`src/rtl/mips_perf_cnt.sv`:
```
// Eight MIPS performance counters under an IDLE/RUN/HALT run-control FSM; 1-cycle register latency.
// Counting happens only in RUN; counts are frozen in HALT and zeroed by reset or cnt_clr.
module mips_perf_cnt #(
    parameter int CNT_WIDTH = 32,
    parameter bit SATURATE  = 1'b1
) (
    input  logic                 clk,
    input  logic                 rst,
    input  logic                 cnt_clr,
    input  logic                 halt,
    input  logic                 inst_valid,
    input  logic                 inst_is_branch,
    input  logic                 inst_is_load,
    input  logic                 inst_is_store,
    input  logic [2:0]           user_evt,
    output logic [CNT_WIDTH-1:0] cycle_cnt,
    output logic [CNT_WIDTH-1:0] inst_cnt,
    output logic [CNT_WIDTH-1:0] br_cnt,
    output logic [CNT_WIDTH-1:0] ld_cnt,
    output logic [CNT_WIDTH-1:0] st_cnt,
    output logic [CNT_WIDTH-1:0] user1_cnt,
    output logic [CNT_WIDTH-1:0] user2_cnt,
    output logic [CNT_WIDTH-1:0] user3_cnt,
    output logic [1:0]           cnt_state
);

    typedef enum logic [1:0] {
        IDLE = 2'b00,
        RUN  = 2'b01,
        HALT = 2'b10
    } state_e;

    state_e               state_q;
    logic [CNT_WIDTH-1:0] cnt_q [8];
    logic [CNT_WIDTH-1:0] cnt_d [8];
    logic [7:0]           evt;

    // Bit order matches cnt_q: cycle, inst, br, ld, st, user1..user3.
    always_comb begin
        evt = {user_evt,
               inst_valid & inst_is_store,
               inst_valid & inst_is_load,
               inst_valid & inst_is_branch,
               inst_valid,
               1'b1};
    end

    always_comb begin
        for (int i = 0; i < 8; i++) begin
            cnt_d[i] = cnt_q[i];
            if (evt[i] && !(SATURATE && (&cnt_q[i]))) begin
                cnt_d[i] = cnt_q[i] + CNT_WIDTH'(1);
            end
        end
    end

    always_ff @(posedge clk or posedge rst) begin
        if (rst) begin
            state_q <= IDLE;
            for (int i = 0; i < 8; i++) cnt_q[i] <= '0;
        end else if (cnt_clr) begin
            state_q <= IDLE;
            for (int i = 0; i < 8; i++) cnt_q[i] <= '0;
        end else begin
            case (state_q)
                IDLE: state_q <= RUN;
                RUN: begin
                    for (int i = 0; i < 8; i++) cnt_q[i] <= cnt_d[i];
                    if (halt) state_q <= HALT;
                end
                HALT: state_q <= HALT;
                default: state_q <= IDLE;
            endcase
        end
    end

    assign cycle_cnt = cnt_q[0];
    assign inst_cnt  = cnt_q[1];
    assign br_cnt    = cnt_q[2];
    assign ld_cnt    = cnt_q[3];
    assign st_cnt    = cnt_q[4];
    assign user1_cnt = cnt_q[5];
    assign user2_cnt = cnt_q[6];
    assign user3_cnt = cnt_q[7];
    assign cnt_state = state_q;

endmodule

```
`config.mk`:
```
export PLATFORM = ihp-sg13g2
export DESIGN_NAME = mips_perf_cnt
export DESIGN_NICKNAME = d
export VERILOG_FILES = /design/src/rtl/mips_perf_cnt.sv
export SDC_FILE = /design/constraint.sdc
export NUM_CORES = 1
export LEC_CHECK = 0
export BUFFER_PORTS_ARGS = -buffer_cell sg13g2_buf_2
export CAP_MARGIN = 20
export CORE_ASPECT_RATIO = 1.75
export CORE_MARGIN = 20
export CORE_UTILIZATION = 40
export DETAILED_ROUTE_END_ITERATION = 16
export SLEW_MARGIN = 20
export SYNTH_ARGS = -nofsm -noshare
export SYNTH_HDL_FRONTEND = slang
export SYNTH_SLANG_ARGS = --single-unit
```
`constraint.sdc`:
```
create_clock -name clk -period 10.49 [get_ports clk]
set_clock_uncertainty 0.15 [all_clocks]
set_input_delay 0.5245 -clock clk [delete_from_list [all_inputs] [get_ports clk]]
set_output_delay 0.5245 -clock clk [all_outputs]
set_load 0.02 [all_outputs]
```
# --- After elaboration in Yosys (flattened, before gate mapping) ---
# Cells that the tools add are included.
totals:
  ff_bits: 258
  in_bits: 11
  out_inout_bits: 258
  elab_cells: 76
op_classes:
  add_sub_neg: 8
  eq_ne: 4
  mux: 13
  bitwise: 3
  reduce_logical: 39
op_table:
  columns: ["op", "n"]
  rows:
  - ["2-to-1 mux 256 bit", 2]
  - ["adder 32 x 1 -> 32 bit (second input constant)", 8]
  - ["2-to-1 mux 32 bit", 8]
  - ["AND reduction 32 bit", 8]
  - ["AND reduction 2 bit", 8]
  - ["nonzero test 2 bit", 8]
  - ["logical AND 1 bit", 7]
  - ["zero test 1 bit", 7]
  - ["one-hot mux 2 bit (3 select lines)", 1]
  - ["2-to-1 mux 2 bit", 2]
  - ["AND 1 bit", 3]
  - ["inequality test 3 bit (second input constant)", 1]
  - ["== test 2 x 1 -> 1 bit (second input constant)", 1]
  - ["== test 2 bit (second input constant)", 1]
  - ["zero test 2 bit", 1]
  - ["inequality test 2 bit (second input constant)", 1]

# --- Longest topological paths before layout ---
# Gate-level depths: netlist of the first run.
logic_depth:
  depth_word: 6
  mapped_depth: 10
  depth_no_buf: 5

# --- Worst setup path before layout of the first run ---
# No wires, ideal clock.
synth_timing:
  path_type: "input-to-reg"
  startpoint: "input inst_valid"
  endpoint: "register cnt_q, in the netlist st_cnt[29]"
  setup_time_ns: 0.122
  t_arrival_ns: 1.538
  required_ns: 10.218
  path_slack_ns: 8.680
  stages: 8
  n_path_buf: 3
  cell_sequence: "nand3b_1 > buf_4 > or4_1 > buf_1 > or4_1 > buf_4 > nor4_1 > mux2_1"
synth_between:
  elab_chain_len: 4
synth_lines:
  columns: ["item", "line_no", "text"]
  rows:
  - ["from (decl)", "11", "input logic inst_valid,"]
  - ["AND 1 bit", "41", "inst_valid & inst_is_store,"]
  - ["logical AND 1 bit", "51", "if (evt[i] && !(SATURATE && (&cnt_q[i]))) begin"]
  - ["nonzero test 2 bit (no source line)", null, null]
  - ["AND reduction 2 bit (no source line)", null, null]
  - ["to (decl)", "34", "logic [CNT_WIDTH-1:0] cnt_q [8];"]
# Every way passes these cells.
# A chain may end at the register's enable or synchronous reset.

# --- Worst setup path in the final report of the first run ---
layout_timing:
  startpoint: "input cnt_clr"
  endpoint: "register cnt_q, in the netlist cycle_cnt[18]"
layout_between:
  elab_chain_len: 2
  elab_cells_between_ends: 4
  cone_classes: "1 x eq/ne; 1 x mux; 2 x reduce/logical"
layout_lines:
  columns: ["item", "line_no", "text"]
  rows:
  - ["from (decl)", "9", "input logic cnt_clr,"]
  - ["inequality test 2 bit (no source line) / nonzero test 2 bit (equally long branches)", null, null]
  - ["AND reduction 2 bit (no source line)", null, null]
# Several ways; a longest one is shown, not always the timed one.

==> flow_summary_export.csv, run 1 <==
group,metric,value,unit
synth,synth_seq_cells,258,
synth,synth_largest_area_cell,"dfrbpq_1",
route,detailed_router_iteration_count_before_antenna_repair,5,
placed_design,gp_routability_congestion,0.555,
floorplan,core-area,69900,µm²
synth,largest_family_of_logic_cells_by_synthesized_area,"simple AND/OR/NAND/NOR gates",
floorplan,die_h,393,µm
timing,clock.fmax,429,MHz
clocking,cts_made_buffers,42,
clocking,cts_setup_buffers,0,
synth,dominantRegCellSynth,"dfrbpq_1",
timing,setup_repair_after_global_routing_missed_its_margin,"no",
synth,seq_area_frac_synth,44.4,%
pwr,p_per_area,76.3,nW/µm²
synth,synth.lib_cells_used.distinct,34,
job,maxCapViolations,0,
setup_path,endpoint,"cycle_cnt[18]",
setup_path,worst_path_most_repeated_cell,"buf_1",
synth,cells_after_synth,1845,
synth,syn-mean-instance-area,15.4,µm²
route,detail_route.drc_violations,0,
timing,timing.final.setup_violations,0,
setup_path,cp_cell_sequence,"buf_2 > buf_1 > buf_1 > buf_1 > buf_1 > buf_1 > buf_1 > buf_1 > buf_1 > buf_1 > nor2b_1 > mux2_1",
timing,worst_slew_pin_slew,0.649,ns
synth,synth_area_leaders,"dfrbpq_1, a21oi_1, or3_1, mux2_1, o21ai_1",
route,drt-metal2-wl,33700,µm
pwr,static-leakage-power,2560,nW
synth,synth_warnings,1,
clocking,tritoncts,"built",
setup_path,worstRegToRegCells,7,
synth,synth_compound_gate_area_share,9.48,%
global_routing,grtUsageTotal,8.59,%
route,metal4_wirelength,1410,µm
clocking,cts_root_buf,"buf_16",
synth,synth_area,28400,µm²
floorplan,cell_rows,92,
setup_path,worstSetupEndpointType,"flip-flop",
global_routing,grt_first_pass_wirelength,96400,µm
floorplan,initial_utilization,40.7,%
pwr,power.ir.vdd_worst,0.00284,V
setup_path,r2r_end,"user3_cnt[12]",
timing,fanout_violations,0,
setup_path,critical_path.max_stage_delay,0.21,ns
floorplan,die_area,94900,µm²
final_layout,layout.nets,2029,
setup_path,crit_fanout,8,
final_layout,layout-area-overhead-vs-synth,11.1,%
timing,finalCritPeriodShare,22.2,%
run_status,run_status,"completed",
final_layout,final_layout_size_suffix_gt1_share,17.4,%
synth,synth_simple_gate_area_share,30.7,%
placed_design,dpl.hpwl,49400,µm
route,post_drt_via_cell_ratio,6.69,
setup_path,critical_path_buf_inv_count,10,
global_routing,number_of_global_route_vias_before_repair,13300,
floorplan,die_w,242,µm
clocking,htree_num_levels,3,
route,antenna_violating_nets_post_route,0,
clocking,cts.repair.resized,0,
setup_path,criticalPathCategory,"in -> reg",
synth,synth_xor_area_share,1.07,%
floorplan,well_tap_count,0,
setup_path,timing.critical_path.max_delay_family,"buffers and inverters",
route,postRouteWirelength,63100,µm
setup_path,worstSetupStartpoint,"cnt_clr",
synth,post-synth-top-count-cell,"dfrbpq_1",
clocking,cts_hold_buf,0,
pwr,finalPower,2.41,mW
route,detail_route.wl_per_cell,31.2,µm
clocking,cts_max_path_buffers,3,
clocking,cts.sinks,258,
floorplan,floorplan.io_pins,269,
timing,finalMaxSlewViolations,0,
timing,worst_slew_margin_rel,74.1,%
placed_design,port_buffers,268,
setup_path,critical_path_cell_count,12,
route,detailroute.wirelength.metal3,27900,µm
synth,synthMuxAreaShare,4.27,%
setup_path,worstSetupStartpointType,"input pin",
setup_path,crit_arrival,2.33,ns
global_routing,overflow,0,
setup_path,worstReg2RegStart,"cnt_state[0]",
synth,synth_largest_type_area_fraction,44.4,%
timing,timing.setup.tns,0,ns
route,initialDrtViolationCount,844,
setup_path,critical_path.slowest_cell,"buf_1",
global_routing,number_of_antenna_violations_at_the_first_check_in_global_routing,0,
global_routing,maximum_number_of_pins_on_one_net_before_global_route_repair,9,
hold_path,path_category_of_the_worst_min_delay_check,"reg -> reg",
setup_path,worstPathRequired,10.49,ns
route,vias,13500,
timing,timing_hold_violations_final,0,
final_layout,diodes,0,
setup_path,worst-r2r-setup-slack,8.23,ns
timing,period_minus_slack,2.33,ns
clocking,path_clk_slew,0.03,ns
clocking,clk-insertion-delay-late,0.27,ns
synth,syn_nets,1856,
synth,synth_common_cells,"dfrbpq_1, a21oi_1, nor2_1, buf_1, o21ai_1",
-- layer usage --
layer	part of all wire, %	GRT usage [%]
Metal2	54	22.1
Metal4	2.2	0
Metal5	0	0
Metal3	44	13.2
-- how the worst min path moves through the flow --
stage          slack [ns]    startpoint  depth (start not counted)      endpoint
2_1_floorplan        0.18    ld_cnt[30]                          2    ld_cnt[30]
3_3_place_gp         0.15  user1_cnt[6]                          2  user1_cnt[6]
3_5_place_dp         0.15  user1_cnt[6]                          2  user1_cnt[6]
4_1_cts              0.16  user1_cnt[6]                          2  user1_cnt[6]
5_1_grt              0.19  user1_cnt[6]                          2  user1_cnt[6]
6_report             0.16  user1_cnt[6]                          2  user1_cnt[6]
-- state kept, by name, summed over array words and instances (netlist names) --
signal     flops
user2_cnt     32
cycle_cnt     32
cnt_state      2
user3_cnt     32
inst_cnt      32
st_cnt        32
br_cnt        32
ld_cnt        32
user1_cnt     32
-- stage by stage --
step                      hold slack [ns]  setup WS [ns]  util, %  std cells  instance area [µm²]
after floorplan                     0.183           5.25        -       1845                28400
final                               0.158           8.16     45.2       2024                31600
after global routing                0.190           7.98     45.2       2024                31600
after global placement              0.148           7.96     42.0       1974                29400
after CTS                           0.161           8.21     45.2       2024                31600
after detailed placement            0.154           7.89     42.0       1974                29400
-- worst reg2reg max path, stage by stage (launching register included) --
cell and delay, ns:
dfrbpq_1 0.24, buf_1 0.19, nand3b_1 0.25, nor4_1 0.58
o21ai_1 0.28, buf_1 0.20, or3_1 0.18, a21oi_1 0.07
-- cell usage in the layout, fill, tap and decap left out, types with 18 or more instances in the layout --
cell	instances
a21oi_1	149
and2_1	42
and3_1	27
and4_1	40
buf_1	135
buf_16	50
buf_2	268
dfrbpq_1	258
inv_1	66
mux2_1	67
nand2_1	88
nand3_1	80
nand4_1	81
nor2_1	142
nor2b_1	63
nor3_1	88
nor4_1	35
o21ai_1	132
or3_1	101
or4_1	18
-- final cells by class --
class                           count  area (µm²)
Fill cell                        4155       38300
Inverter                           66         359
Timing Repair Buffer              403        3410
Multi-Input combinational cell   1247       12900
Sequential cell                   258       12600
Clock buffer                       50        2270
-- where the power goes --
part           internal, mW  total (mW)  switching [mW]
logic                0.0132      0.0549          0.0414
registers              1.34        1.34         0.00327
clock network         0.692        1.02           0.324
-- cells by family after synthesis --
kind of cell	after synthesis
compound gates	292
buf+inv	340
xor+xnor	21
mux	67
flops	258
simple gates	867
Note: power is estimated with default switching activity, not from simulation.
==> run 2, diff against run 1 <==
- clock period: 10.49 -> 2.3 ns (I/O delays scaled with it)
==> run 2 against run 1 <==
Largest cell class unchanged. Utilization grew 0.40 points. First-iteration DRC count up 4.0%. Sequential power grew to 4.6 times the previous value. Clock-buffer cell count unchanged. Flip-flop and latch count did not move. Final cell count up 1.6%.
==> flow_summary_export.csv, run 2 (same netlist as run 1, synthesis figures left out) <==
group,metric,value,unit
run_status,run_status,"completed",
hold_path,path_category_of_the_worst_min_delay_check,"in -> reg",
timing,worst_slew_pin_slew,0.469,ns
route,vias,13500,
setup_path,worstPathRequired,2.29,ns
final_layout,layout.nets,2061,
setup_path,worstReg2RegStart,"cnt_state[0]",
final_layout,diodes,0,
clocking,tritoncts,"built",
clocking,cts_max_path_buffers,3,
placed_design,post_place_setup_slack,0.365,ns
setup_path,criticalPathCategory,"reg -> reg",
global_routing,number_of_global_route_vias_before_repair,13300,
setup_path,worstRegToRegCells,7,
hold_path,hold_path.startpoint,"inst_valid",
clocking,cts.repair.resized,0,
floorplan,floorplan.io_pins,269,
timing,final_critical_path_setup_slack,0.377,ns
floorplan,die_h,393,µm
final_layout,layout.cells.most_common_list,"buf_2, dfrbpq_1, buf_1",
clocking,cts_hold_buf,2,
timing,period_minus_slack,1.92,ns
floorplan,die_area,94900,µm²
global_routing,number_of_antenna_violations_at_the_first_check_in_global_routing,0,
timing,setup_repair_after_global_routing_missed_its_margin,"no",
route,top_layer,"Metal4",
route,postRouteWirelength,63500,µm
timing,finalCritPeriodShare,83.6,%
timing,timing.final.setup_violations,0,
route,antenna_violating_nets_post_route,0,
setup_path,crit_fanout,8,
floorplan,well_tap_count,0,
setup_path,critical_path_buf_inv_count,2,
route,detailed_router_iteration_count_before_antenna_repair,5,
final_layout,postLayoutCoreUtil,45.6,%
clocking,htree_num_levels,3,
setup_path,endpoint,"user2_cnt[29]",
route,detail_route.wl_per_cell,30.9,µm
pwr,p_per_area,345,nW/µm²
setup_path,r2r_end,"user2_cnt[29]",
setup_path,critical_path.slowest_cell,"nand4_1",
clocking,cts_made_buffers,42,
placed_design,numPlacedInstances,2004,
timing,finalMaxSlewViolations,0,
setup_path,critical_path_cell_count,7,
route,detail_route.drc_violations,0,
floorplan,core-area,69900,µm²
clocking,cts.sinks,258,
timing,worst_slew_margin_rel,81.3,%
setup_path,worstSetupEndpointType,"flip-flop",
placed_design,dpl.hpwl,50300,µm
route,metal4_wirelength,1780,µm
floorplan,die_w,242,µm
timing,finalHoldWorstSlack,0.0479,ns
route,initialDrtViolationCount,878,
setup_path,worst-r2r-setup-slack,0.38,ns
setup_path,crit_arrival,1.91,ns
setup_path,worstSetupStartpoint,"cnt_state[0]",
setup_path,timing.critical_path.max_delay_family,"simple AND/OR/NAND/NOR gates",
final_layout,final_layout_size_suffix_gt1_share,17.6,%
placed_design,gp_routability_congestion,0.553,
setup_path,worst_path_most_repeated_cell,"buf_1",
setup_path,cp_cell_sequence,"buf_1 > nor2b_1 > buf_1 > and2_1 > nand4_1 > or3_1 > a21oi_1",
setup_path,worstSetupStartpointType,"flip-flop",
route,post_drt_via_cell_ratio,6.58,
timing,clock.fmax,520,MHz
setup_path,critical_path.max_stage_delay,0.37,ns
clocking,clk-insertion-delay-late,0.27,ns
timing,fanout_violations,0,
timing,timing_hold_violations_final,0,
global_routing,grt_first_pass_wirelength,96500,µm
route,detailroute.wirelength.metal3,27700,µm
pwr,power.ir.vdd_worst,0.00674,V
clocking,path_clk_slew,0.02,ns
floorplan,initial_utilization,40.7,%
job,maxCapViolations,0,
final_layout,final_common_cell,"buf_2",
clocking,cts_setup_buffers,0,
clocking,cts_root_buf,"buf_16",
floorplan,cell_rows,92,
final_layout,instances_no_fill,2056,
global_routing,overflow,0,
final_layout,layout-area-overhead-vs-synth,12.1,%
global_routing,grtUsageTotal,8.66,%
timing,timing.setup.tns,0,ns
placed_design,port_buffers,268,
pwr,static-leakage-power,2550,nW
route,drt-metal2-wl,34000,µm
global_routing,maximum_number_of_pins_on_one_net_before_global_route_repair,9,
## run 2: changes by cell type in the layout (fill, tap and decap cells not counted), sizes merged
cell | before | now
buf | 453 | 483
dlygate4sd3 | 0 | 2
## run 2: worst reg2reg max path, stage by stage (launching register included)
cell	delay, ns
dfrbpq_1	0.18
buf_1	0.17
nor2b_1	0.14
buf_1	0.25
and2_1	0.24
nand4_1	0.37
or3_1	0.23
a21oi_1	0.08
## run 2: worst min path at each step
stage | to | slack (ns) | cells after the start
floorplan | cnt_state[0] | 0.04 | 1
global placement | cnt_state[0] | 0.12 | 2
detailed placement | cnt_state[0] | 0.12 | 2
CTS | user2_cnt[15] | 0.001 | 5
global route | inst_cnt[0] | 0.02 | 4
finish | inst_cnt[0] | 0.05 | 4
## run 2: final cells by class
class | count | area, µm²
flip-flops and latches | 258 | 12600
repair buffers | 435 | 3680
multi-input cells | 1247 | 12900
fillers | 4140 | 38000
clock buffers | 50 | 2270
inverters | 66 | 365
## run 2: layer usage
metal / up-vias / track usage (%)
Metal1: 6995 / -
Metal2: 6266 / 22.2
Metal3: 271 / 13.2
Metal4: 0 / 0.191
Metal5: - / 0
## run 2: power breakdown
group / switching [mW] / internal (mW)
Sequential: 0.0119 / 6.09
Combinational: 0.195 / 0.0687
Clock: 1.46 / 3.16
Total: 1.67 / 9.32
## run 2: through the flow
| stage | power [mW] | cell area [µm²] |
|---|---|---|
| floorplan | 6.33 | 28500 |
| CTS | 11.0 | 31900 |
| global placement | 6.42 | 29600 |
| detailed placement | 6.42 | 29600 |
| global route | 11.3 | 31900 |
| finish | 11.0 | 31900 |
==> run 3, diff against run 2 <==
- clock period: 2.3 -> 1.6 ns (I/O delays scaled with it)
==> run 3 against run 2 <==
The run now ends with setup timing unresolved. Maximum frequency rose by 18%. Die area did not move. Utilization rose by 3.6 points. Via count rose by 7.8%. Non-clock buffer count rose by 245. Clock-buffer cell count did not move. Sequential power rose by 44%. First-iteration DRC count fell by 10%. Wire length rose by 5.8%. Clock power rose by 44%. Critical endpoint is now cycle_cnt[7]. Hold slack got worse by 0.014 ns. Design area rose by 8.0%.
==> flow_summary_export.csv, run 3 (same netlist as run 1, synthesis figures left out) <==
group,metric,value,unit
timing,clock.fmax,611,MHz
pwr,power.sequential.fraction,55.3,%
setup_path,crit_arrival,1.63,ns
placed_design,gp_routability_congestion,0.557,
setup_path,worstSetupStartpointType,"flip-flop",
clocking,htree_num_levels,3,
pwr,power.net_switching,2.44,mW
clocking,cts_max_path_buffers,3,
placed_design,dpl.hpwl,52600,µm
floorplan,cell_rows,92,
global_routing,overflow,0,
route,detail_route.drc_violations,0,
run_status,run_status,"finished with violations",
timing,finalMaxSlewViolations,0,
floorplan,die_area,94900,µm²
job,maxCapViolations,0,
setup_path,worstPathRequired,1.59,ns
timing,setup_repair_after_global_routing_missed_its_margin,"yes",
route,detailroute.wirelength.metal3,28700,µm
route,top_layer,"Metal5",
clocking,cts_root_buf,"buf_16",
floorplan,well_tap_count,0,
route,metal4_wirelength,1710,µm
hold_path,path_category_of_the_worst_min_delay_check,"in -> async",
final_layout,layout.cells.most_common_list,"buf_2, buf_1, dfrbpq_1",
timing,worst_slew_margin_rel,86.3,%
run_status,failed_checks,"setup timing",
pwr,power.clock.fraction,42.0,%
timing,worst_slew_pin_slew,0.344,ns
final_layout,layout-area-overhead-vs-synth,21.1,%
final_layout,postLayoutCellArea,34400,µm²
timing,final_critical_path_setup_slack,-0.0355,ns
pwr,switching_share,15.4,%
floorplan,die_w,242,µm
route,post_drt_via_cell_ratio,6.34,
global_routing,maximum_number_of_pins_on_one_net_before_global_route_repair,9,
route,postRouteWirelength,67200,µm
clocking,cts_made_buffers,42,
final_layout,final_common_cell,"buf_2",
placed_design,placed_cell_area,31200,µm²
timing,timing.setup.tns,-0.0355,ns
final_layout,postLayoutCoreUtil,49.2,%
setup_path,critical_path.slowest_cell,"or4_1",
clocking,cts.sinks,258,
route,drt-metal2-wl,36800,µm
route,initialDrtViolationCount,790,
global_routing,number_of_global_route_vias_before_repair,14200,
timing,finalCritPeriodShare,102,%
route,detailed_router_iteration_count_before_antenna_repair,5,
route,vias,14600,
global_routing,number_of_antenna_violations_at_the_first_check_in_global_routing,0,
route,antenna_violating_nets_post_route,0,
timing,timing_hold_violations_final,0,
placed_design,numPlacedInstances,2189,
pwr,p_per_area,461,nW/µm²
clocking,path_clk_slew,0.03,ns
clocking,clk-insertion-delay-late,0.27,ns
pwr,p_int,13.4,mW
setup_path,crit_fanout,6,
setup_path,cp_cell_sequence,"nand4_1 > buf_2 > or4_1 > buf_8 > buf_4 > nor4_2 > buf_2 > buf_1 > o21ai_1 > a21oi_1",
setup_path,timing.critical_path.max_delay_family,"simple AND/OR/NAND/NOR gates",
pwr,static-leakage-power,2400,nW
final_layout,instances_no_fill,2301,
timing,timing.final.setup_violations,1,
setup_path,critical_path.max_stage_delay,0.26,ns
pwr,power.ir.vdd_worst,0.0166,V
clocking,tritoncts,"built",
setup_path,criticalPathCategory,"reg -> reg",
setup_path,critical_path_buf_inv_count,5,
floorplan,die_h,393,µm
global_routing,grtUsageTotal,8.98,%
pwr,finalPower,15.9,mW
setup_path,worst_path_most_repeated_cell,"buf_2",
timing,fanout_violations,0,
timing,period_minus_slack,1.64,ns
floorplan,floorplan.io_pins,269,
placed_design,port_buffers,268,
final_layout,layout.nets,2306,
global_routing,grt_first_pass_wirelength,101000,µm
final_layout,diodes,0,
floorplan,initial_utilization,40.7,%
pwr,share_of_power_burned_in_combinational_logic,2.7,%
floorplan,core-area,69900,µm²
setup_path,worstSetupEndpointType,"flip-flop",
route,detail_route.wl_per_cell,29.2,µm
final_layout,final_layout_size_suffix_gt1_share,20.9,%
==> run 3: changes by cell type in the layout (fill, tap and decap cells not counted), sizes merged <==
| cell | before | now |
|---|---|---|
| dlygate4sd3 | 2 | 4 |
| buf | 483 | 726 |
==> run 3: area by class of cell <==
cell class | count | area, µm²
fill | 4106 | 35500
multi-input combinational | 1247 | 13200
sequential | 258 | 12600
timing repair buffer | 680 | 5990
clock buffer | 50 | 2270
inverter | 66 | 365
==> run 3: timing repair <==
item	CTS	global route
hold endpoints to repair	7	0
hold buffers	4	0
resized for setup	2	69
pin swaps	2	51
setup buffers	1	57
endpoints found under the setup margin	12	137
==> run 3: worst paths after layout <==
path | start | to | slack, ns | cells after the start
worst max-delay path | cycle_cnt[17] | cycle_cnt[7] | -0.04 | 10
worst min-delay path | rst | user2_cnt[9] | 0.03 | 3
worst max register to register | cycle_cnt[17] | cycle_cnt[7] | -0.04 | 10
worst min register to register | user1_cnt[6] | user1_cnt[6] | 0.16 | 2
max in group asynchronous | rst | st_cnt[31] | 0.77 | 4
min in group clk | user_evt[1] | user2_cnt[15] | 0.06 | 5
==> run 3: per-layer routing <==
layer | global-route usage, % | up-vias
Metal1 | - | 7502
Metal2 | 23.5 | 6745
Metal3 | 13.4 | 339
Metal4 | 0.0410 | 4
Metal5 | 0 | -
==> run 3: metrics by stage <==
step / setup WS (ns) / hold slack, ns
after CTS: 0.00543 / 0.00170
after global routing: -0.0899 / 0.00332
after detailed placement: -0.0399 / 0.0975
final: -0.0355 / 0.0335
after global placement: 0.0122 / 0.0938
after floorplan: -0.00247 / 0.00518
==> run 3: worst reg2reg max path, stage delays in order (launching register included) <==
cell and delay, ns:
dfrbpq_2 0.18, nand4_1 0.13, buf_2 0.11, or4_1 0.26, buf_8 0.11, buf_4 0.07
nor4_2 0.14, buf_2 0.14, buf_1 0.09, o21ai_1 0.07, a21oi_1 0.07
==> run 3: power groups by stage <==
stage / Sequential (mW) / Clock (mW) / Combinational [mW]
after floorplan: 8.86 / 0 / 0.234
after global placement: 8.84 / 0 / 0.412
after detailed placement: 8.84 / 0 / 0.423
after CTS: 8.77 / 6.75 / 0.430
after global routing: 8.77 / 6.99 / 0.480
final: 8.77 / 6.67 / 0.435
